The PDK used here is ASAP7 with modified .lib files: the timing, capacitance and power values were changed, while the .lef, .gds and wire RC files are unchanged. All results below are for the modified .lib, and differ from what the original PDK gives.

File: src/rtl/score_pkg.sv
// score_pkg
//   Shared types and default parameters for the score tracker slice.
//   - score_state_t : two-state scoring FSM (RUN counts, SAT parks at MAX)
//   - DEFAULT_*     : parameter defaults used by score_tracker
package score_pkg;

  typedef enum logic {
    RUN = 1'b0,
    SAT = 1'b1
  } score_state_t;

  localparam int unsigned DEFAULT_WIDTH    = 10;
  localparam int unsigned DEFAULT_STEP     = 1;
  localparam bit          DEFAULT_SATURATE = 1'b1;

endpackage

File: src/rtl/score_tracker_edge_pulse.sv
// edge_pulse
//   Rising-edge detector for a raw level input. The previous level is
//   registered every cycle regardless of what the consumer does with the
//   pulse. As a result, an edge that the consumer ignores is consumed and
//   is not presented again later.
//   Ports:
//     clk_i  : system clock
//     rst_ni : asynchronous active-low reset (previous level forced to 0)
//     in_i   : raw level
//     out_o  : combinational pulse, high when in_i=1 and the registered level is 0
module edge_pulse (
  input  logic clk_i,
  input  logic rst_ni,
  input  logic in_i,
  output logic out_o
);

  logic level_q;

  always_ff @(posedge clk_i or negedge rst_ni) begin
    if (!rst_ni) begin
      level_q <= 1'b0;
    end else begin
      level_q <= in_i;
    end
  end

  // Because level_q resets to 0, a level that is already high when reset
  // is released produces exactly one pulse.
  assign out_o = in_i & ~level_q;

endmodule

File: src/rtl/score_tracker.sv
// score_tracker
//   Counts rising edges of a "point scored" level. Each counted edge adds
//   STEP to the score. On overflow, the score either saturates at MAX or
//   wraps modulo 2^WIDTH. The tracker also keeps a high score that lasts
//   until reset. All outputs are registered.
//   Parameters:
//     WIDTH    : score width, MAX = 2^WIDTH-1
//     STEP     : increment per counted edge (1..MAX)
//     SATURATE : 1 = clamp at MAX, 0 = wrap
//   Ports:
//     clk_i        : system clock
//     rst_ni       : asynchronous active-low reset
//     on_i         : raw scoring level, only 0->1 transitions count
//     screen_i     : title/game-over screen, clears the score (not the high score)
//     pause_i      : while high, scoring edges are dropped
//     score_o      : current score
//     high_score_o : best score since reset
//     new_high_o   : sticky flag, set when this game beats the high score
//     at_max_o     : score parked at MAX (saturating build only)
//     wrapped_o    : one-cycle pulse when the score wraps (wrapping build only)
module score_tracker
  import score_pkg::*;
#(
  parameter int unsigned WIDTH    = DEFAULT_WIDTH,
  parameter int unsigned STEP     = DEFAULT_STEP,
  parameter bit          SATURATE = DEFAULT_SATURATE
) (
  input  logic             clk_i,
  input  logic             rst_ni,
  input  logic             on_i,
  input  logic             screen_i,
  input  logic             pause_i,
  output logic [WIDTH-1:0] score_o,
  output logic [WIDTH-1:0] high_score_o,
  output logic             new_high_o,
  output logic             at_max_o,
  output logic             wrapped_o
);

  localparam logic [WIDTH-1:0] MAX      = '1;
  localparam logic [WIDTH:0]   STEP_EXT = (WIDTH + 1)'(STEP);

  score_state_t     state_q, state_d;
  logic [WIDTH-1:0] score_q, score_d;
  logic [WIDTH-1:0] high_q, high_d;
  logic             new_high_q, new_high_d;
  logic             at_max_q, at_max_d;
  logic             wrapped_q, wrapped_d;

  logic             hit;
  logic             accept;
  logic [WIDTH:0]   sum;
  logic             carry;
  logic [WIDTH-1:0] next_val;

  edge_pulse u_edge (
    .clk_i  (clk_i),
    .rst_ni (rst_ni),
    .in_i   (on_i),
    .out_o  (hit)
  );

  // The sum is one bit wider than the score. Its top bit is therefore
  // exactly the condition sum > MAX.
  assign sum   = {1'b0, score_q} + STEP_EXT;
  assign carry = sum[WIDTH];

  always_comb begin
    next_val = sum[WIDTH-1:0];
    if (SATURATE && carry) begin
      next_val = MAX;
    end
  end

  assign accept = hit & ~pause_i & ~screen_i & (state_q == RUN);

  // Priority order: screen clear, then pause (folded into accept), then scoring.
  always_comb begin
    state_d    = state_q;
    score_d    = score_q;
    high_d     = high_q;
    new_high_d = new_high_q;
    wrapped_d  = 1'b0;

    if (screen_i) begin
      score_d    = '0;
      new_high_d = 1'b0;
      state_d    = RUN;
    end else if (accept) begin
      score_d = next_val;
      if (!SATURATE && carry) begin
        wrapped_d = 1'b1;
      end
      if (SATURATE && (next_val == MAX)) begin
        state_d = SAT;
      end
      // Only a strictly higher score counts as a new high. In wrap mode,
      // the wrapped value is small, so the pre-wrap peak is kept.
      if (next_val > high_q) begin
        high_d     = next_val;
        new_high_d = 1'b1;
      end
    end

    at_max_d = SATURATE && (score_d == MAX);
  end

  always_ff @(posedge clk_i or negedge rst_ni) begin
    if (!rst_ni) begin
      state_q    <= RUN;
      score_q    <= '0;
      high_q     <= '0;
      new_high_q <= 1'b0;
      at_max_q   <= 1'b0;
      wrapped_q  <= 1'b0;
    end else begin
      state_q    <= state_d;
      score_q    <= score_d;
      high_q     <= high_d;
      new_high_q <= new_high_d;
      at_max_q   <= at_max_d;
      wrapped_q  <= wrapped_d;
    end
  end

  assign score_o      = score_q;
  assign high_score_o = high_q;
  assign new_high_o   = new_high_q;
  assign at_max_o     = at_max_q;
  assign wrapped_o    = wrapped_q;

endmodule

File: config.mk
export PLATFORM = asap7
export DESIGN_NAME = score_tracker
export DESIGN_NICKNAME = d
export VERILOG_FILES = /design/src/rtl/score_pkg.sv /design/src/rtl/score_tracker_edge_pulse.sv /design/src/rtl/score_tracker.sv
export SDC_FILE = /design/constraint.sdc
export NUM_CORES = 1
export LEC_CHECK = 0
export BUFFER_PORTS_ARGS = -buffer_cell BUFx4_ASAP7_75t_R
export CELL_PAD_IN_SITES_DETAIL_PLACEMENT = 1
export CELL_PAD_IN_SITES_GLOBAL_PLACEMENT = 1
export CORE_ASPECT_RATIO = 1.75
export CORE_MARGIN = 1
export CORE_UTILIZATION = 23
export CORNER = WC
export CTS_BUF_LIST = BUFx16f_ASAP7_75t_R
export CTS_CLUSTER_DIAMETER = 25
export DETAILED_ROUTE_END_ITERATION = 8
export GPL_TIMING_DRIVEN = 0
export PLACE_DENSITY_LB_ADDON = 0.1
export SKIP_CTS_REPAIR_TIMING = 1
export SYNTH_ARGS = -nofsm -noshare
export SYNTH_HDL_FRONTEND = slang
export SYNTH_SLANG_ARGS = --single-unit
export WC_NLDM_LIB_FILES = /design/modified/asap7sc7p5t_AO_RVT_SS_nldm_211120.lib /design/modified/asap7sc7p5t_INVBUF_RVT_SS_nldm_220122.lib /design/modified/asap7sc7p5t_OA_RVT_SS_nldm_211120.lib /design/modified/asap7sc7p5t_SIMPLE_RVT_SS_nldm_211120.lib /design/modified/asap7sc7p5t_SEQ_RVT_SS_nldm_220123.lib
File: constraint.sdc
# times in ps, capacitances in fF
create_clock -name clk_i -period 690 [get_ports clk_i]
set_input_delay 138 -clock clk_i [delete_from_list [all_inputs] [get_ports clk_i]]
set_output_delay 138 -clock clk_i [all_outputs]
set_load 3 [all_outputs]
File: asap7_excerpts/config.mk
# From asap7/config.mk (excerpt)
# The design's config.mk overrides what is set with ?=.
export DONT_USE_CELLS          = *x1p*_ASAP7* *xp*_ASAP7*
export DONT_USE_CELLS          += SDF* ICG*
export IO_PLACER_H             ?= M4
export IO_PLACER_V             ?= M5
export PLACE_DENSITY ?= 0.60
export MIN_ROUTING_LAYER       ?= M2
export MIN_CLK_ROUTING_LAYER   ?= M4
export MAX_ROUTING_LAYER       ?= M7
File: asap7_excerpts/tech.lef
# From asap7/lef/asap7_tech_1x_201209.lef (excerpt)
LAYER M2
  TYPE ROUTING ;
  DIRECTION HORIZONTAL ;
  WIDTH 0.018 ;
  PITCH 0.045 0.036 ;
END M2
LAYER M3
  TYPE ROUTING ;
  DIRECTION VERTICAL ;
  PITCH 0.036 ;
  WIDTH 0.018 ;
END M3
LAYER M4
  TYPE ROUTING ;
  DIRECTION HORIZONTAL ;
  PITCH 0.048 ;
  WIDTH 0.024 ;
END M4
LAYER M5
  TYPE ROUTING ;
  DIRECTION VERTICAL ;
  PITCH 0.048 ;
  WIDTH 0.024 ;
END M5
LAYER M6
  TYPE ROUTING ;
  DIRECTION HORIZONTAL ;
  PITCH 0.064 ;
  WIDTH 0.032 ;
END M6
LAYER M7
  TYPE ROUTING ;
  DIRECTION VERTICAL ;
  PITCH 0.064 ;
  WIDTH 0.032 ;
  TYPE ROUTING ;
  DIRECTION VERTICAL ;
END M7
# From asap7/lef/asap7sc7p5t_28_R_1x_220121a.lef (excerpt)
SITE asap7sc7p5t
  CLASS CORE ;
  SIZE 0.054 BY 0.270 ;
END asap7sc7p5t
File: asap7_excerpts/setRC.tcl
# From asap7/setRC.tcl (excerpt)
# Resistance in kohm and capacitance in fF, per um of wire. Final timing uses extracted values instead.
set_layer_rc -layer M2 -resistance 4.62311E-02 -capacitance 1.84542E-01
set_layer_rc -layer M3 -resistance 3.63251E-02 -capacitance 1.53955E-01
set_layer_rc -layer M4 -resistance 2.03083E-02 -capacitance 1.89434E-01
set_layer_rc -layer M5 -resistance 1.93005E-02 -capacitance 1.71593E-01
set_layer_rc -layer M6 -resistance 1.18619E-02 -capacitance 1.76146E-01
set_layer_rc -layer M7 -resistance 1.25311E-02 -capacitance 1.47030E-01
set_wire_rc -signal -resistance 3.23151E-02 -capacitance 1.73323E-01
set_wire_rc -clock -resistance 5.13971E-02 -capacitance 1.44549E-01
File: asap7_excerpts/modified/cells.lib
/* modified .lib: these are not the original PDK's values */
/* An excerpt, not the whole library; the values are the modified ones that the flow read. Cells:
   for some kinds of gate, the type with the most instances after synthesis of the first run. Some
   cells of the worst setup path after layout of the first run are included. Delay tables are given
   for some arcs of that path, cut to the rows and columns near its slews and loads. Where several
   tables fit an arc's edges, the slowest sets its delay; tables that set no delay on this path are
   left out. The other tables are samples, cut to their first index points. All files have the units
   and conditions of the first. Other cells, attributes and tables are omitted. */
/* /design/modified/asap7sc7p5t_AO_RVT_SS_nldm_211120.lib (modified) */
library (asap7sc7p5t_AO_RVT_SS_nldm_211120) {
  delay_model : table_lookup;
  capacitive_load_unit (1,ff);
  leakage_power_unit : "1pW";
  time_unit : "1ps";
  voltage_unit : "1V";
  input_threshold_pct_fall : 50;
  input_threshold_pct_rise : 50;
  nom_voltage : 0.63;
  output_threshold_pct_fall : 50;
  output_threshold_pct_rise : 50;
  slew_lower_threshold_pct_fall : 10;
  slew_lower_threshold_pct_rise : 10;
  slew_upper_threshold_pct_fall : 90;
  slew_upper_threshold_pct_rise : 90;
  lu_table_template (delay_template_7x7_x1) {
    variable_1 : input_net_transition;
    variable_2 : total_output_net_capacitance;
  }
  cell (AO21x2_ASAP7_75t_R) {
    area : 0.10206;
    pin (Y) {
      direction : output;
      function : "(A1 * A2) + (B)";
      max_capacitance : 92.16;
      timing () {
        related_pin : "A2";
        timing_sense : positive_unate;
        timing_type : combinational;
        cell_rise (delay_template_7x7_x1) {
          index_1 ("20, 40, 80");
          index_2 ("1.44, 2.88");
          values ( \
            "29.6841, 34.6643", \
            "35.1757, 40.1338", \
            "43.5982, 48.7223" \
          );
        }
      }
    }
    pin (A1) {
      direction : input;
      capacitance : 0.463458;
    }
    pin (A2) {
      direction : input;
      capacitance : 0.476717;
    }
    pin (B) {
      direction : input;
      capacitance : 0.477259;
    }
  }
  cell (AO222x2_ASAP7_75t_R) {
    area : 0.17496;
    pin (Y) {
      direction : output;
      function : "(A1 * A2) + (B1 * B2) + (C1 * C2)";
      max_capacitance : 92.16;
      timing () {
        related_pin : "B1";
        timing_sense : positive_unate;
        timing_type : combinational;
        when : "(A1 * !A2 * B2 * C1 * !C2)";
        cell_fall (delay_template_7x7_x1) {
          index_1 ("20, 40, 80");
          index_2 ("1.44, 2.88");
          values ( \
            "57.8651, 63.8298", \
            "61.5113, 67.4815", \
            "69.3628, 75.3169" \
          );
        }
      }
    }
    pin (A1) {
      direction : input;
      capacitance : 0.455286;
    }
    pin (A2) {
      direction : input;
      capacitance : 0.428438;
    }
    pin (B1) {
      direction : input;
      capacitance : 0.452521;
    }
    pin (B2) {
      direction : input;
      capacitance : 0.414218;
    }
    pin (C1) {
      direction : input;
      capacitance : 0.492702;
    }
    pin (C2) {
      direction : input;
      capacitance : 0.45367;
    }
  }
  cell (AOI21x1_ASAP7_75t_R) {
    area : 0.11664;
    leakage_power () {
      value : 1537.45;
    }
    pin (Y) {
      direction : output;
      function : "(!A1 * !B) + (!A2 * !B)";
      max_capacitance : 23.04;
    }
    pin (A1) {
      direction : input;
      capacitance : 0.926505;
    }
    pin (A2) {
      direction : input;
      capacitance : 0.796817;
    }
    pin (B) {
      direction : input;
      capacitance : 0.959715;
    }
  }
}
/* /design/modified/asap7sc7p5t_INVBUF_RVT_SS_nldm_220122.lib (modified) */
library (asap7sc7p5t_INVBUF_RVT_SS_nldm_211120) {
  lu_table_template (delay_template_7x7_x1) {
    variable_1 : input_net_transition;
    variable_2 : total_output_net_capacitance;
  }
  power_lut_template (power_template_7x7_x1) {
    variable_1 : input_transition_time;
    variable_2 : total_output_net_capacitance;
  }
  cell (BUFx2_ASAP7_75t_R) {
    area : 0.0729;
    leakage_power () {
      value : 1357.85;
    }
    pin (Y) {
      direction : output;
      function : "A";
      max_capacitance : 92.16;
    }
    pin (A) {
      direction : input;
      capacitance : 0.481175;
    }
  }
  cell (BUFx3_ASAP7_75t_R) {
    area : 0.08748;
    pin (Y) {
      direction : output;
      function : "A";
      max_capacitance : 92.16;
      timing () {
        related_pin : "A";
        timing_sense : positive_unate;
        timing_type : combinational;
        cell_rise (delay_template_7x7_x1) {
          index_1 ("20, 40");
          index_2 ("5.76, 11.52");
          values ( \
            "42.832, 57.2514", \
            "50.4909, 64.9001" \
          );
        }
      }
    }
    pin (A) {
      direction : input;
      capacitance : 0.558322;
    }
  }
  cell (INVx1_ASAP7_75t_R) {
    area : 0.04374;
    leakage_power () {
      value : 657.657;
    }
    pin (Y) {
      direction : output;
      function : "!A";
      max_capacitance : 46.08;
      timing () {
        related_pin : "A";
        timing_sense : negative_unate;
        timing_type : combinational;
        cell_rise (delay_template_7x7_x1) {
          index_1 ("5, 10, 20");
          index_2 ("0.72, 1.44, 2.88");
          values ( \
            "7.7501, 11.4062, 18.6254", \
            "9.13029, 12.8116, 20.0391", \
            "11.8638, 15.6225, 22.8662" \
          );
        }
      }
      internal_power () {
        related_pin : "A";
        rise_power (power_template_7x7_x1) {
          index_1 ("5, 10");
          index_2 ("0.72, 1.44");
          values ( \
            "0.0901257, 0.091517", \
            "0.0875493, 0.0895325" \
          );
        }
      }
    }
    pin (A) {
      direction : input;
      capacitance : 0.381986;
    }
  }
}
/* /design/modified/asap7sc7p5t_OA_RVT_SS_nldm_211120.lib (modified) */
library (asap7sc7p5t_OA_RVT_SS_nldm_211120) {
  lu_table_template (delay_template_7x7_x1) {
    variable_1 : input_net_transition;
    variable_2 : total_output_net_capacitance;
  }
  power_lut_template (power_template_7x7_x1) {
    variable_1 : input_transition_time;
    variable_2 : total_output_net_capacitance;
  }
  cell (OA211x2_ASAP7_75t_R) {
    area : 0.11664;
    leakage_power () {
      value : 1908.01;
    }
    pin (Y) {
      direction : output;
      function : "(A1 * B * C) + (A2 * B * C)";
      max_capacitance : 92.16;
      internal_power () {
        related_pin : "C";
        when : "(!A1 * A2 * B)";
        rise_power (power_template_7x7_x1) {
          index_1 ("5, 10, 20");
          index_2 ("1.44, 2.88");
          values ( \
            "0.0908485, 0.0932293", \
            "0.0904214, 0.0928091", \
            "0.0896692, 0.0922465" \
          );
        }
      }
    }
    pin (A1) {
      direction : input;
      capacitance : 0.452518;
    }
    pin (A2) {
      direction : input;
      capacitance : 0.481403;
    }
    pin (B) {
      direction : input;
      capacitance : 0.364942;
    }
    pin (C) {
      direction : input;
      capacitance : 0.375156;
    }
  }
  cell (OAI21x1_ASAP7_75t_R) {
    area : 0.11664;
    pin (Y) {
      direction : output;
      function : "(!A1 * !A2) + (!B)";
      max_capacitance : 46.08;
      timing () {
        related_pin : "B";
        timing_sense : negative_unate;
        timing_type : combinational;
        when : "(!A1 * A2)";
        cell_rise (delay_template_7x7_x1) {
          index_1 ("20, 40");
          index_2 ("1.44, 2.88, 5.76, 11.52");
          values ( \
            "12.3958, 16.0998, 23.3619, 37.6644", \
            "16.5382, 21.4849, 29.0981, 43.5242" \
          );
        }
      }
    }
    pin (A1) {
      direction : input;
      capacitance : 1.02824;
    }
    pin (A2) {
      direction : input;
      capacitance : 0.874367;
    }
    pin (B) {
      direction : input;
      capacitance : 1.16756;
    }
  }
}
/* /design/modified/asap7sc7p5t_SIMPLE_RVT_SS_nldm_211120.lib (modified) */
library (asap7sc7p5t_SIMPLE_RVT_SS_nldm_211120) {
  lu_table_template (delay_template_7x7_x1) {
    variable_1 : input_net_transition;
    variable_2 : total_output_net_capacitance;
  }
  cell (AND2x2_ASAP7_75t_R) {
    area : 0.08748;
    leakage_power () {
      value : 2190.71;
    }
    pin (Y) {
      direction : output;
      function : "(A * B)";
      max_capacitance : 92.16;
      timing () {
        related_pin : "A";
        timing_sense : positive_unate;
        timing_type : combinational;
        cell_rise (delay_template_7x7_x1) {
          index_1 ("5, 10");
          index_2 ("1.44, 2.88, 5.76");
          values ( \
            "20.6821, 24.8291, 32.1331", \
            "21.7243, 25.8692, 33.1784" \
          );
        }
      }
    }
    pin (A) {
      direction : input;
      capacitance : 0.375897;
    }
    pin (B) {
      direction : input;
      capacitance : 0.411926;
    }
  }
  cell (MAJx2_ASAP7_75t_R) {
    area : 0.13122;
    leakage_power () {
      value : 3363.31;
    }
    pin (Y) {
      direction : output;
      function : "(A * B) + (A * C) + (B * C)";
      max_capacitance : 92.16;
      timing () {
        related_pin : "A";
        timing_sense : positive_unate;
        timing_type : combinational;
        cell_rise (delay_template_7x7_x1) {
          index_1 ("5, 10");
          index_2 ("1.44, 2.88");
          values ( \
            "43.4427, 51.5113", \
            "45.5325, 53.5786" \
          );
        }
      }
    }
    pin (A) {
      direction : input;
      capacitance : 0.478057;
    }
    pin (B) {
      direction : input;
      capacitance : 0.899758;
    }
    pin (C) {
      direction : input;
      capacitance : 0.759054;
    }
  }
  cell (NAND2x1_ASAP7_75t_R) {
    area : 0.08748;
    leakage_power () {
      value : 1580.85;
    }
    pin (Y) {
      direction : output;
      function : "(!A) + (!B)";
      max_capacitance : 46.08;
      timing () {
        related_pin : "A";
        timing_sense : negative_unate;
        timing_type : combinational;
        cell_rise (delay_template_7x7_x1) {
          index_1 ("5, 10");
          index_2 ("0.72, 1.44");
          values ( \
            "18.8702, 24.8537", \
            "20.943, 26.9779" \
          );
        }
      }
    }
    pin (A) {
      direction : input;
      capacitance : 0.628931;
    }
    pin (B) {
      direction : input;
      capacitance : 0.628622;
    }
  }
  cell (NOR3x1_ASAP7_75t_R) {
    area : 0.16038;
    leakage_power () {
      value : 2531.42;
    }
    pin (Y) {
      direction : output;
      function : "(!A * !B * !C)";
      max_capacitance : 46.08;
      timing () {
        related_pin : "A";
        timing_sense : negative_unate;
        timing_type : combinational;
        cell_rise (delay_template_7x7_x1) {
          index_1 ("5, 10");
          index_2 ("0.72, 1.44, 2.88");
          values ( \
            "10.8391, 14.595, 21.8986", \
            "11.6704, 15.467, 22.8101" \
          );
        }
      }
    }
    pin (A) {
      direction : input;
      capacitance : 1.08825;
    }
    pin (B) {
      direction : input;
      capacitance : 1.0549;
    }
    pin (C) {
      direction : input;
      capacitance : 1.01519;
    }
  }
  cell (OR2x2_ASAP7_75t_R) {
    area : 0.08748;
    leakage_power () {
      value : 1649.88;
    }
    pin (Y) {
      direction : output;
      function : "(A) + (B)";
      max_capacitance : 92.16;
    }
    pin (A) {
      direction : input;
      capacitance : 0.402079;
    }
    pin (B) {
      direction : input;
      capacitance : 0.413798;
    }
  }
  cell (OR3x1_ASAP7_75t_R) {
    area : 0.08748;
    pin (Y) {
      direction : output;
      function : "(A) + (B) + (C)";
      max_capacitance : 46.08;
      timing () {
        related_pin : "B";
        timing_sense : positive_unate;
        timing_type : combinational;
        cell_fall (delay_template_7x7_x1) {
          index_1 ("20, 40");
          index_2 ("0.72, 1.44");
          values ( \
            "55.6557, 62.3901", \
            "60.9656, 67.7178" \
          );
        }
      }
    }
    pin (A) {
      direction : input;
      capacitance : 0.466802;
    }
    pin (B) {
      direction : input;
      capacitance : 0.434268;
    }
    pin (C) {
      direction : input;
      capacitance : 0.43471;
    }
  }
  cell (OR4x1_ASAP7_75t_R) {
    area : 0.10206;
    pin (Y) {
      direction : output;
      function : "(A) + (B) + (C) + (D)";
      max_capacitance : 46.08;
      timing () {
        related_pin : "D";
        timing_sense : positive_unate;
        timing_type : combinational;
        cell_fall (delay_template_7x7_x1) {
          index_1 ("80, 160");
          index_2 ("0.72, 1.44");
          values ( \
            "83.4162, 91.2314", \
            "91.7728, 99.9844" \
          );
        }
      }
    }
    pin (A) {
      direction : input;
      capacitance : 0.47089;
    }
    pin (B) {
      direction : input;
      capacitance : 0.433398;
    }
    pin (C) {
      direction : input;
      capacitance : 0.429975;
    }
    pin (D) {
      direction : input;
      capacitance : 0.446204;
    }
  }
  cell (TIEHIx1_ASAP7_75t_R) {
    area : 0.04374;
    leakage_power () {
      value : 1.32037;
    }
    pin (H) {
      direction : output;
      function : "1";
    }
  }
  cell (XNOR2x2_ASAP7_75t_R) {
    area : 0.16038;
    leakage_power () {
      value : 4657.54;
    }
    pin (Y) {
      direction : output;
      function : "(A * B) + (!A * !B)";
      max_capacitance : 92.16;
      timing () {
        related_pin : "A";
        timing_sense : positive_unate;
        timing_type : combinational;
        when : "B";
        cell_rise (delay_template_7x7_x1) {
          index_1 ("5, 10, 20");
          index_2 ("1.44, 2.88");
          values ( \
            "42.8604, 50.7704", \
            "44.6392, 52.5519", \
            "48.1449, 56.0431" \
          );
        }
      }
    }
    pin (A) {
      direction : input;
      capacitance : 0.703709;
    }
    pin (B) {
      direction : input;
      capacitance : 0.669857;
    }
  }
}
/* /design/modified/asap7sc7p5t_SEQ_RVT_SS_nldm_220123.lib (modified) */
library (asap7sc7p5t_SEQ_RVT_SS_nldm_220123) {
  lu_table_template (delay_template_7x7) {
    variable_1 : input_net_transition;
    variable_2 : total_output_net_capacitance;
  }
  power_lut_template (passive_power_template_7x1) {
    variable_1 : input_transition_time;
  }
  cell (DFFASRHQNx1_ASAP7_75t_R) {
    area : 0.37908;
    leakage_power () {
      value : 4765.22;
    }
    pin (QN) {
      direction : output;
      function : "IQN";
      max_capacitance : 46.08;
      timing () {
        related_pin : "CLK";
        timing_sense : non_unate;
        timing_type : rising_edge;
        cell_fall (delay_template_7x7) {
          index_1 ("10, 20");
          index_2 ("1.44, 2.88, 5.76");
          values ( \
            "109.862, 126.9, 151.543", \
            "114.276, 131.32, 155.974" \
          );
        }
      }
    }
    pin (CLK) {
      direction : input;
      capacitance : 0.407943;
      internal_power () {
        when : "(!D * !RESETN * !SETN * !QN)";
        rise_power (passive_power_template_7x1) {
          index_1 ("5, 10");
          values ( \
            "0.123115, 0.122204" \
          );
        }
      }
    }
    pin (D) {
      direction : input;
      capacitance : 0.496142;
    }
    pin (RESETN) {
      direction : input;
      capacitance : 0.661783;
    }
    pin (SETN) {
      direction : input;
      capacitance : 0.964825;
    }
    ff (IQN,IQNN) {
      clear : "!SETN";
      clocked_on : "CLK";
      next_state : "!D";
      preset : "!RESETN";
    }
  }
}
# results with the modified .lib
# Word level (Yosys, flattened, before mapping)
# Cells that the tools add are included.
# word_totals
wordCells,33
out_inout_bits,23
in_bits,5
regBits,24
# classes
bitwise,8
add_sub_neg,1
order_cmp,1
mux,9
eq_ne,2
n_reduce_logical,6
# ops
cell,n
$mux W10,3
$eq A10 B10 Y1 const B,2
$add A10 B1 Y11 const B,1
$gt A10 B10 Y1,1
$mux W1,6
$reduce_bool A2 Y1,3
$and A1 B1 Y1,4
$not A1 Y1,4
$reduce_and A2 Y1,2
$reduce_and A3 Y1,1

# Depth between registers and ports, before layout
# Gate-level depths: netlist of the first run.
# logic_depth
word_depth,8
ltp_mapped,11
mapped_depth_nobuf,8

# Hierarchy
# Synthesis of the first run repeated with hierarchy kept, for this count alone.
# unflattened
hier_cells,203
area_unflattened_um2,26.200
# by_module_without_submodules
mod,area_per_inst_um2,cells_per_inst,n_inst
score_tracker,25.632,200,1
edge_pulse,0.569,3,1

# Worst setup path before layout of the first run
# Ideal clock, no wire load.
# synth_timing
path_type,reg-to-reg
from,reg score_q[5] (netlist: score_o[5])
to,reg high_q[0] (netlist: high_score_o[0])
path_stages_with_launch,12
period_less_slack_ps,620.1
setup_slack_ps,69.9
arrival_time_ps,575.5
cell_sequence,DFFASRHQNx1 -> OR4x1 -> BUFx6f -> OR3x1 -> BUFx6f -> OAI21x1 -> AOI22x1 -> AO222x2 -> OA21x2 -> BUFx3 -> OA211x2 -> AOI21x1
# synth_between
elab_chain_len,4
# synth_rtl
item,line,rtl
start: declaration,score_tracker.sv:44,"logic [WIDTH-1:0] score_q, score_d;"
start signal: assignment,score_tracker.sv:118,score_q <= score_d;
$add A10 B1 Y11 *,score_tracker.sv:65,"assign sum = {1'b0, score_q} + STEP_EXT;"
$mux W10 *,score_tracker.sv:70,if (SATURATE && carry) begin
$gt A10 B10 Y1,score_tracker.sv:99,if (next_val > high_q) begin
$reduce_and A3 Y1 (no source line),--,
end signal: assignment,score_tracker.sv:119,high_q <= high_d;
end: declaration,score_tracker.sv:45,"logic [WIDTH-1:0] high_q, high_d;"
# Every way passes the cells marked *; elsewhere a longest branch is shown, timed or not.
# A chain may end at the register's enable or synchronous reset.

# Worst setup path in the final report of the first run
# layout_timing
from,reg score_q[2] (netlist: score_o[2])
to,reg high_q[7] (netlist: high_score_o[7])
# The elaborated chain is that of the path after synthesis.

# The excerpt's cells in the synthesized netlist of the first run
# synth_cells_by_type
cell,n,area_um2
INVx1,28,1.225
DFFASRHQNx1,24,9.098
OA211x2,19,2.216
BUFx2,11,0.802
AOI21x1,10,1.166
OR2x2,9,0.787
AND2x2,7,0.612
NAND2x1,7,0.612
OAI21x1,6,0.700
AO21x2,5,0.510
OR4x1,5,0.510
OR3x1,5,0.437
NOR3x1,4,0.642
XNOR2x2,4,0.642
BUFx3,2,0.175
AO222x2,1,0.175
MAJx2,1,0.131
TIEHIx1,1,0.044
other types (14),48,5.424
total,197,25.909

# Cell delays on the worst setup path of the routed design of the first run
# Loads are pin plus wire capacitance. Wire resistance can move a delay away from a plain table lookup.
# layout_path_start
path_type,reg-to-reg
launch_clock_arrival_ps,59.3
# layout_arcs
cell,arc,edges,input_wire_delay_ps,input_slew_ps,output_load_fF,arc_delay_ps,out_arrival_ps
DFFASRHQNx1,CLK to QN,rise to fall,0.0,18.8,4.16,141.5,200.9
OR4x1,D to Y,fall to fall,0.5,89.9,1.18,89.5,290.9
BUFx6f,A to Y,fall to fall,0.1,34.7,7.80,44.0,334.9
OR3x1,B to Y,fall to fall,1.3,25.3,1.09,60.5,396.8
BUFx6f,A to Y,fall to fall,0.0,28.9,7.02,41.2,438.0
OAI21x1,B to Y,fall to rise,0.9,23.0,3.83,19.1,458.1
AOI22x1,A2 to Y,rise to fall,0.5,52.3,1.51,24.8,483.4
AO222x2,B1 to Y,fall to fall,0.1,28.6,0.89,57.2,540.6
OA21x2,A2 to Y,fall to fall,0.1,19.3,2.26,33.0,573.7
OAI21x1,A2 to Y,fall to rise,0.4,17.2,2.73,23.7,597.8
BUFx3,A to Y,rise to rise,0.7,39.1,8.86,56.8,655.4
AO21x2,A2 to Y,rise to rise,2.1,58.0,0.54,35.8,693.4
# layout_capture
arrival_time_ps,693.4
required_ps,714.4
setup_slack_ps,21.0

# results with the modified .lib
==> results.tsv, run 1 <==
stage	metric	value	unit
finish	syn_to_final_growth	30.2	%
floorplan	core	110	um2
clocking	cts.reportedPaths.clkPinSlew	19	ps
grt	m4_usage	1.10	%
clocking	root_buffer	BUFx16f	
finish	fillers	636	
synth	synth.most_common_cell	INVx1	
power	p_int	0.0330	mW
routing	wl_per_cell	1.95	um
sta	slew_headroom	63.6	%
sta	setup_tns	0	ps
routing	dr.first_iter.drc_count	60	
grt	grt_max_degree	25	
synth	synthTopCellsByCount	INVx1, DFFASRHQNx1, OA211x2	
setup_path	cp-end-kind	flip-flop	
setup_path	path_cells	OR4x1 -> BUFx6f -> OR3x1 -> BUFx6f -> OAI21x1 -> AOI22x1 -> AO222x2 -> OA21x2 -> OAI21x1 -> BUFx3 -> AO21x2	
sta	hold_viol	0	
status	outcome	complete, no violations	
synth	yosysUniqueCellTypes	32	
power	powerDensity	1490	nW/um2
setup_path	cp-startpoint	score_o[2]	
synth	synth.area.top_cells	DFFASRHQNx1, OA211x2, INVx1, AOI21x1, BUFx2	
floorplan	dieArea	161	um2
sta	setup_violations	0	
sta	maxSlewViolCount	0	
routing	firstDrtPassIters	4	
finish	insertedDiodeCount	0	
power	pwr-share-comb	13.2	%
floorplan	die_w	10.0	um
routing	remaining_drc_errors	0	
clocking	tritoncts	built	
power	clkPwrFrac	61.1	%
sta	final.period_utilization	97.0	%
synth	synth_top_area_cell	DFFASRHQNx1	
finish	drive_above_1_share	41.7	%
routing	ant_nets	0	
setup_path	r2r-start	score_o[2]	
power	p_sw	0.0167	mW
floorplan	initial_core_util	23.5	%
clocking	cts_buffers	3	
grt	busiest_layer	M3	
sta	finalCriticalPeriod	669	ps
setup_path	max_stage_delay	142	ps
synth	seq_area_frac_synth	35.1	%
setup_path	reg2regPathDepth	11	
grt	grt_pass1_wl	1060	um
clocking	clock-sinks	24	
run	maxCapViolations	0	
routing	route.vias.total	1960	
grt	grt_overflow	0	
floorplan	rows	51	
place	dp.final_hpwl	565	um
grt	grt_usage	5.42	%
setup_path	required	714	ps
synth	synth_ff_type	DFFASRHQNx1	
power	ir_drop	0.000829	V
place	numPortBuffers	26	
power	p_leak	408	nW
floorplan	fp.dieH	16.0	um
synth	synthCells	197	
grt	grt_pass1_vias	1922	
power	seqPwrFrac	25.7	%
sta	worst_pin_slew	116	ps
synth	ys_seq_elements	24	
routing	routed_wirelength	692	um
setup_path	worst-path-max-fanout	10	
clocking	worstSkewPairLatency	60	ps
finish	fin_nets	258	
sta	skew	2.71	ps
setup_path	reg2reg_slack	21	ps
synth	netlist_area	25.9	um2
clocking	clockBufferDepth	2	
sta	fmax	1490	MHz
synth	async_flop_share	100	%
place	gp_congestion	0.511	
sta	rsz0062_at_grt	no	
setup_path	cp.arrival	693	ps
setup_path	critical_path_class	flip-flop to flip-flop	
power	p_total	0.0501	mW
routing	vias_per_cell	5.54	
synth	yosys.area.top_type_share	35.1	%
setup_path	crit_slowest_cell	DFFASRHQNx1	
grt	use_m3	13.0	%
setup_path	cp-start-kind	flip-flop	
grt	m2_usage	9.93	%
clocking	cts_max_level	1	
floorplan	io_pins	28	
synth	syn_avg_cell_area	0.132	um2
synth	yosysWarnings	1	
min_path	hp-class	input port to asynchronous set/reset pin	
power	p_sw_share	33.4	%
-- routing by layer --
| layer | routed length [um] | part of all wire [%] | up-vias |
|---|---|---|---|
| M7 | 0 | 0 | - |
| M6 | 0 | 0 | 0 |
| M5 | 21 | 3.0 | 0 |
| M4 | 25 | 3.6 | 19 |
| M3 | 402 | 58 | 51 |
| M2 | 242 | 35 | 1119 |
| M1 | - | - | 771 |
-- sequential cells by signal (all words and copies together), names as in the netlist --
register	flops
u_edge.level_q	1
state_q	1
new_high_o	1
high_score_o	10
score_o	10
at_max_o	1
-- stage by stage --
step	util [%]	setup WS (ps)	area (um2)	cells	hold WS [ps]
6_report	30.7	21.0	33.7	354	91.1
5_1_grt	30.7	0.154	33.7	354	92.3
4_1_cts	30.5	16.0	33.6	352	90.3
3_5_place_dp	29.6	18.3	32.5	348	93.7
3_3_place_gp	29.6	19.7	32.5	348	91.7
2_1_floorplan	-	69.9	26.9	220	87.1
-- placed cells by master, fill, tap and decap left out, drive strengths merged, types with 6 or more instances in the layout --
master     instances
NAND2              7
DFFASRHQN         24
OR2                9
TIEHI             24
AND2               7
AOI21             10
INV               29
OAI21              6
OA21               7
OA211             19
BUF               49
AND3               7
AO21              12
-- critical path: cells and delay by family, from the launching register on --
family	cells	cell delay (ps)
AOI/OAI and AO/OA	6	194
DFF	1	142
and+or+nand+nor	2	150
buffers and inverters	3	142
-- logic make-up (layout without fill, tap and decap cells) --
group | after synthesis | in the layout | share of synthesized area [%]
fa+ha+maj | 1 | 1 | 0.506
flops | 24 | 24 | 35.1
xor+xnor | 4 | 4 | 2.48
buf+inv | 46 | 78 | 11.3
compound gates | 62 | 62 | 28.0
other cells | 2 | 25 | 0.338
simple gates | 58 | 58 | 22.3
-- final timing paths --
| path | end |
|---|---|
| worst max-delay path | high_score_o[7] |
| worst min-delay path | score_o[1] |
| worst max register to register | high_score_o[7] |
| worst min register to register | new_high_o |
| max in group asynchronous | high_score_o[6] |
| min in group clk_i | new_high_o |
-- power by group through the flow --
stage / registers [mW] / logic, mW / clock network (mW)
after floorplan: 0.0130 / 0.00450 / 0
after detailed placement: 0.0131 / 0.00671 / 0
after global routing: 0.0129 / 0.00716 / 0.0324
final: 0.0129 / 0.00662 / 0.0307
after global placement: 0.0131 / 0.00671 / 0
after CTS: 0.0129 / 0.00673 / 0.0315
-- cell type report --
type                    count  area (um2)  area share (%)
plain buffers              18        1.71            5.06
multi-input cells         125        13.8            40.9
flip-flops and latches     24        9.10            27.0
inverters                  28        1.22            3.63
repair buffers             28        2.83            8.38
well taps                 102        2.97            8.82
tie cells                  25        1.09            3.24
clock inverters             1      0.0583           0.173
clock buffers               3       0.962            2.85
(Power assumes the default switching activity.)
==> inputs of run 2 (changes only) <==
ABC_CLOCK_PERIOD_IN_PS = 690   (was unset)
CORE_UTILIZATION = 46   (was 23)
# results with the modified .lib
==> run 2 against run 1 <==
Effect of this change: power shrank 3.0%; highest routed layer unchanged; global-route usage is 2.7 points higher; count of clock-buffer cells in the layout unchanged; non-clock buffer count fell by 2; largest cell class unchanged; fmax grew 1.1%; wire length down 16%; register-to-register slack better by 7 ps; flip-flop and latch count stayed put; largest power group unchanged.
==> results.tsv, run 2 (synthesized netlist as in run 1, its figures left out) <==
stage	metric	value	unit	change
status	outcome	complete, no violations		
routing	dr.first_iter.drc_count	30		-50%
setup_path	cp_top_family	compound AO/OA/AOI/OAI gates		
routing	remaining_drc_errors	0		unchanged
sta	whs	90.4	ps	-0.616 ps
finish	fin_util	59.8	%	+29 points
setup_path	cp-start-kind	flip-flop		
sta	rsz0062_at_grt	no		
power	powerDensity	1490	nW/um2	+0.25%
setup_path	cp.depth	11		unchanged
power	p_leak	404	nW	-0.98%
finish	syn_to_final_growth	25.9	%	
setup_path	crit_slowest_cell	DFFASRHQNx1		
setup_path	cp-end-kind	flip-flop		
clocking	clockBufferDepth	2		unchanged
place	dp_slack	33.2	ps	+14.9 ps
routing	ant_nets	0		unchanged
floorplan	initial_core_util	47.5	%	+24 points
sta	final.period_utilization	95.9	%	-1.0 points
setup_path	reg2regPathDepth	11		unchanged
sta	setup_violations	0		unchanged
setup_path	worst-path-max-fanout	10		unchanged
grt	grt_pass1_wl	957	um	-9.4%
routing	routed_wirelength	578	um	-16%
clocking	cts.reportedPaths.clkPinSlew	18	ps	about the same
floorplan	io_pins	28		unchanged
sta	setup_tns	0	ps	unchanged
sta	worst_pin_slew	108	ps	-8.38 ps
finish	final_cell_mix	INVx1, BUFx4, DFFASRHQNx1, TIEHIx1, OA211x2		
place	numPortBuffers	26		unchanged
run	maxCapViolations	0		unchanged
sta	setup_ws	28.2	ps	+7.16 ps
finish	drive_above_1_share	41.0	%	-0.70 points
sta	maxSlewViolCount	0		unchanged
floorplan	rows	36		-29%
clocking	cts_max_level	1		unchanged
routing	route.vias.total	1989		+1.5%
sta	slew_headroom	66.2	%	+2.6 points
place	dp.final_hpwl	478	um	-15%
floorplan	dieArea	91.5	um2	-43%
setup_path	cp.arrival	685	ps	-9 ps
routing	vias_per_cell	6.20		+12%
sta	finalCriticalPeriod	662	ps	-7.16 ps
place	dp_cells	318		-8.6%
grt	grt_usage	8.15	%	+2.7 points
grt	grt_max_degree	25		unchanged
finish	mostFrequentLayoutCell	INVx1		
setup_path	max_stage_delay	142	ps	about the same
routing	wl_per_cell	1.80	um	-7.9%
finish	fillers	414		-35%
grt	grt_pass1_vias	1994		+3.7%
min_path	hp-class	input port to asynchronous set/reset pin		
sta	skew	2.84	ps	+0.121 ps
sta	fmax	1510	MHz	+1.1%
floorplan	fp.dieH	11.9	um	-26%
clocking	root_buffer	BUFx16f		
finish	fin_nets	256		-0.78%
routing	firstDrtPassIters	2		-2
setup_path	critical_path_class	flip-flop to flip-flop		
finish	final_cell_count_no_fill	321		-9.3%
setup_path	required	713	ps	about the same
grt	grt_overflow	0		unchanged
place	gp_congestion	0.525		+2.8%
clocking	tritoncts	built		
power	ir_drop	0.00146	V	+76%
finish	insertedDiodeCount	0		unchanged
clocking	worstSkewPairLatency	59	ps	about the same
sta	hold_viol	0		unchanged
setup_path	path_cells	OR4x1 -> BUFx6f -> OR3x1 -> BUFx6f -> OAI21x1 -> AOI22x1 -> AO222x2 -> OA21x2 -> OAI21x1 -> BUFx3 -> AO21x2		
setup_path	cp.buffers_inverters	3		unchanged
floorplan	die_w	7.67	um	-23%
floorplan	core	54.6	um2	-50%
clocking	cts_buffers	3		unchanged
clocking	clock-sinks	24		unchanged
## run 2: cell types whose count changed in the layout (fill, tap and decap cells not counted)
| cell | change |
|---|---|
| BUFx3 | -2 |
| INVx2 | -1 |
## run 2: worst paths after layout
kind | from | endpoint | slack [ps]
worst min-delay path | rst_ni | high_score_o[1] | 90
min in group clk_i | new_high_o | new_high_o | 91
max in group asynchronous | rst_ni | score_o[7] | 570
worst max register to register | score_o[5] | high_score_o[7] | 28
worst min register to register | new_high_o | new_high_o | 91
worst max-delay path | score_o[5] | high_score_o[7] | 28
## run 2: through the flow
stage                     total power [mW]  instance area, um2
after floorplan                     0.0175                26.9
after global placement              0.0196                31.7
after detailed placement            0.0197                31.7
after CTS                           0.0486                32.6
after global routing                0.0499                32.6
final                               0.0486                32.6
## run 2: worst register-to-register path, stage by stage (launching register included)
cell and delay [ps]:
DFFASRHQNx1 142, OR4x1 89, BUFx6f 44, OR3x1 62, BUFx6f 42, OAI21x1 19, AOI22x1 26, AO222x2 57
OA21x2 33, OAI21x1 21, BUFx3 55, AO21x2 37
## run 2: area by class of cell
class                           count  area [um2]  area share [%]
Timing Repair Buffer               26        2.65            8.13
Multi-Input combinational cell    125        13.8            42.3
Clock buffer                        3       0.962            2.95
Sequential cell                    24        9.10            27.9
Inverter                           28        1.22            3.75
Tap cell                           72        2.10            6.43
Tie cell                           25        1.09            3.35
Buffer                             18        1.71            5.23
## run 2: routing by layer
layer / track usage [%] / wire length, um / up-vias / part of all wire (%)
M1: - / - / 766 / -
M4: 1.49 / 31 / 16 / 5.4
M6: 0 / 0 / 0 / 0
M7: 0 / 0 / - / 0
M3: 20.0 / 340 / 86 / 59
M5: 1.83 / 12 / 0 / 2.1
M2: 15.4 / 194 / 1121 / 34
## run 2: report_power, final
part	internal, mW	switching, mW
Sequential	0.0124	0.000477
Combinational	0.00229	0.00396
Clock	0.0181	0.0110
==> inputs of run 3 (changes only) <==
SYNTH_HIERARCHICAL = 1   (was unset)
SYNTH_MINIMUM_KEEP_SIZE = 0   (was unset)
# results with the modified .lib
==> run 3 against run 2 <==
Effect of this change: the flow now finishes with violations (negative setup slack); combinational power fell by 13%; clock skew is essentially flat; clock power is 1% higher; critical path depth decreased by 2; sequential share of layout area shrank 1.3 points; utilization increased by 2.2 points; worst setup slack got worse by 62 ps; die area grew 0.86%.
==> results.tsv, run 3 <==
stage	metric	value	unit	change
status	outcome	finished, violations left		
status	failed_checks	negative setup slack		
synth	yosysWarnings	33		+32
floorplan	fp.dieH	12.0	um	+0.45%
power	ir_drop	0.00140	V	-4.0%
synth	synth_top_area_cell	DFFASRHQNx1		
setup_path	max_stage_delay	140	ps	-2 ps
setup_path	cp.arrival	742	ps	+58 ps
routing	dr.first_iter.drc_count	13		-57%
setup_path	required	709	ps	-4 ps
synth	ys_seq_elements	24		unchanged
clocking	clockBufferDepth	2		unchanged
sta	rsz0062_at_grt	yes		
finish	mostFrequentLayoutCell	INVx1		
synth	yosysUniqueCellTypes	34		+6.3%
setup_path	cp-start-kind	flip-flop		
clocking	cts_max_level	1		unchanged
routing	wl_m4	36	um	+16%
routing	vias_per_cell	6.19		about the same
synth	synthTopCellsByCount	INVx1, DFFASRHQNx1, NOR2x1, OR3x1		
setup_path	cp_common_cell	OR4x1		
floorplan	dieArea	92.3	um2	+0.86%
setup_path	worst-path-max-fanout	6		-4
routing	routed_wirelength	607	um	+5.0%
clocking	cts.reportedPaths.clkPinSlew	18	ps	about the same
power	p_leak	436	nW	+7.9%
sta	maxSlewViolCount	0		unchanged
clocking	tritoncts	built		
run	maxCapViolations	0		unchanged
clocking	cts_buffers	3		unchanged
grt	use_m3	19.4	%	-0.60 points
routing	ant_nets	0		unchanged
grt	grt_pass1_wl	972	um	+1.6%
setup_path	critical_path_class	flip-flop to flip-flop		
synth	synth.area.top_cells	DFFASRHQNx1, NOR2x1, OR3x1, INVx1, OR4x1		
synth	yosys.area.top_type_share	34.7	%	-0.39 points
finish	fin_nets	273		+6.6%
sta	fmax	1380	MHz	-8.5%
routing	routed-wl-m3	365	um	+7.4%
routing	wl_per_cell	1.79	um	-0.56%
sta	skew	2.79	ps	-0.0417 ps
floorplan	initial_core_util	47.5	%	+0.077 points
clocking	root_buffer	BUFx16f		
synth	seq_area_frac_synth	34.7	%	-0.39 points
grt	m2_usage	14.9	%	-0.47 points
sta	worst_pin_slew	103	ps	-5.29 ps
floorplan	rows	36		unchanged
floorplan	io_pins	28		unchanged
finish	stdcell_area	34.2	um2	+4.7%
synth	async_flop_share	100	%	unchanged
sta	final.period_utilization	105	%	+8.9 points
place	placed_area	31.9	um2	+0.78%
clocking	clock-sinks	24		unchanged
sta	setup_ws	-33.3	ps	-61.5 ps
synth	synth_ff_type	DFFASRHQNx1		
sta	setup_violations	11		+11
floorplan	core	55.1	um2	+0.96%
grt	grt_overflow	0		unchanged
power	p_total	0.0476	mW	-2.1%
finish	insertedDiodeCount	0		unchanged
setup_path	path_cells	OR4x1 -> OR3x1 -> OA211x2 -> OR4x1 -> OR4x1 -> OA211x2 -> AO21x2 -> BUFx6f -> AOI22x1		
power	powerDensity	1390	nW/um2	-6.5%
grt	grt_usage	8.04	%	-0.12 points
routing	route.vias.total	2100		+5.6%
place	dp.final_hpwl	473	um	-0.98%
grt	m4_usage	1.76	%	+0.26 points
place	numPortBuffers	26		unchanged
sta	finalCriticalPeriod	723	ps	+61.5 ps
sta	whs	88.9	ps	-1.58 ps
synth	syn_avg_cell_area	0.129	um2	-1.9%
sta	slew_headroom	67.9	%	+1.7 points
finish	fin_util	62.0	%	+2.2 points
clocking	worstSkewPairLatency	59	ps	about the same
grt	grt_max_degree	25		unchanged
min_path	hp-class	flip-flop to flip-flop		
grt	grt_pass1_vias	2027		+1.7%
routing	remaining_drc_errors	0		unchanged
synth	synth.most_common_cell	INVx1		
floorplan	die_w	7.70	um	+0.40%
synth	netlist_area	26.2	um2	+1.1%
grt	busiest_layer	M3		
finish	final_cell_mix	INVx1, BUFx4, DFFASRHQNx1, TIEHIx1		
place	gp_congestion	0.537		+2.2%
finish	drive_above_1_share	34.5	%	-6.5 points
finish	syn_to_final_growth	30.4	%	
sta	hold_viol	0		unchanged
synth	synthCells	203		+3.0%
routing	m2_length	189	um	-2.6%
setup_path	crit_slowest_cell	DFFASRHQNx1		
setup_path	cp-end-kind	flip-flop		
routing	firstDrtPassIters	4		+2
place	dp_slack	-37.8	ps	-70.9 ps
-- run 3: changes by cell type in the layout (fill, tap and decap cells not counted), sizes merged, moves of 3 or more --
cell / previous run / this run
NOR2: 4 / 15
AOI22: 1 / 6
BUF: 47 / 56
AO22: 1 / 6
OAI22: 0 / 4
AOI21: 10 / 3
OA211: 19 / 6
OR2: 9 / 5
OR4: 5 / 11
AND2: 7 / 2
OA21: 7 / 10
OR3: 5 / 15
-- run 3: power breakdown --
part	internal (mW)	total [mW]	switching (mW)
Sequential	0.0121	0.0123	0.000143
Combinational	0.00170	0.00569	0.00363
Clock	0.0184	0.0296	0.0113
-- run 3: path summary, 6_finish.rpt --
check | start | endpoint | slack (ps) | cells past startpoint
min | new_high_o | new_high_o | 89 | 1
max | score_o[9] | high_score_o[0] | -33 | 9
max in group asynchronous | rst_ni | at_max_o | 568 | 1
max reg2reg | score_o[9] | high_score_o[0] | -33 | 9
min reg2reg | new_high_o | new_high_o | 89 | 1
min in group asynchronous | rst_ni | high_score_o[1] | 91 | 1
-- run 3: worst max-delay path, delay by kind of cell, from the launching register on --
kind / cells / cell delay [ps]
AO/OA/AOI/OAI: 4 / 159
buffers and inverters: 1 / 39
flip-flops: 1 / 140
AND/OR/NAND/NOR: 4 / 344
-- run 3: logic make-up (layout without fill, tap and decap cells) --
group / count (synthesis) / after routing / share of synthesized area (%)
AO/OA/AOI/OAI: 56 / 56 / 25.1
XOR/XNOR: 6 / 6 / 3.67
adder cells (fa/ha/maj): 1 / 1 / 0.501
buffers and inverters: 42 / 84 / 9.57
flip-flops: 24 / 24 / 34.7
other: 3 / 25 / 0.501
AND/OR/NAND/NOR: 71 / 71 / 25.9
-- run 3: final cells by class --
cell class	count	area, um2
plain buffers	15	1.39
tie cells	25	1.09
flip-flops and latches	24	9.10
clock inverters	1	0.0583
clock buffers	3	0.962
well taps	72	2.10
repair buffers	38	3.82
multi-input cells	134	14.5
fillers	424	20.9
inverters	27	1.18
-- run 3: per-stage QoR --
stage | std cells | setup TNS (ps)
after floorplan | 225 | 0
after global placement | 323 | -305
after global routing | 339 | -368
final | 339 | -257
after CTS | 327 | -358
after detailed placement | 323 | -373
-- run 3: per-layer routing --
layer	vias up	part of all wire (%)
M1	811	-
M2	1165	31
M3	94	60
M4	30	5.9
M5	0	2.6
M6	0	0
M7	-	0
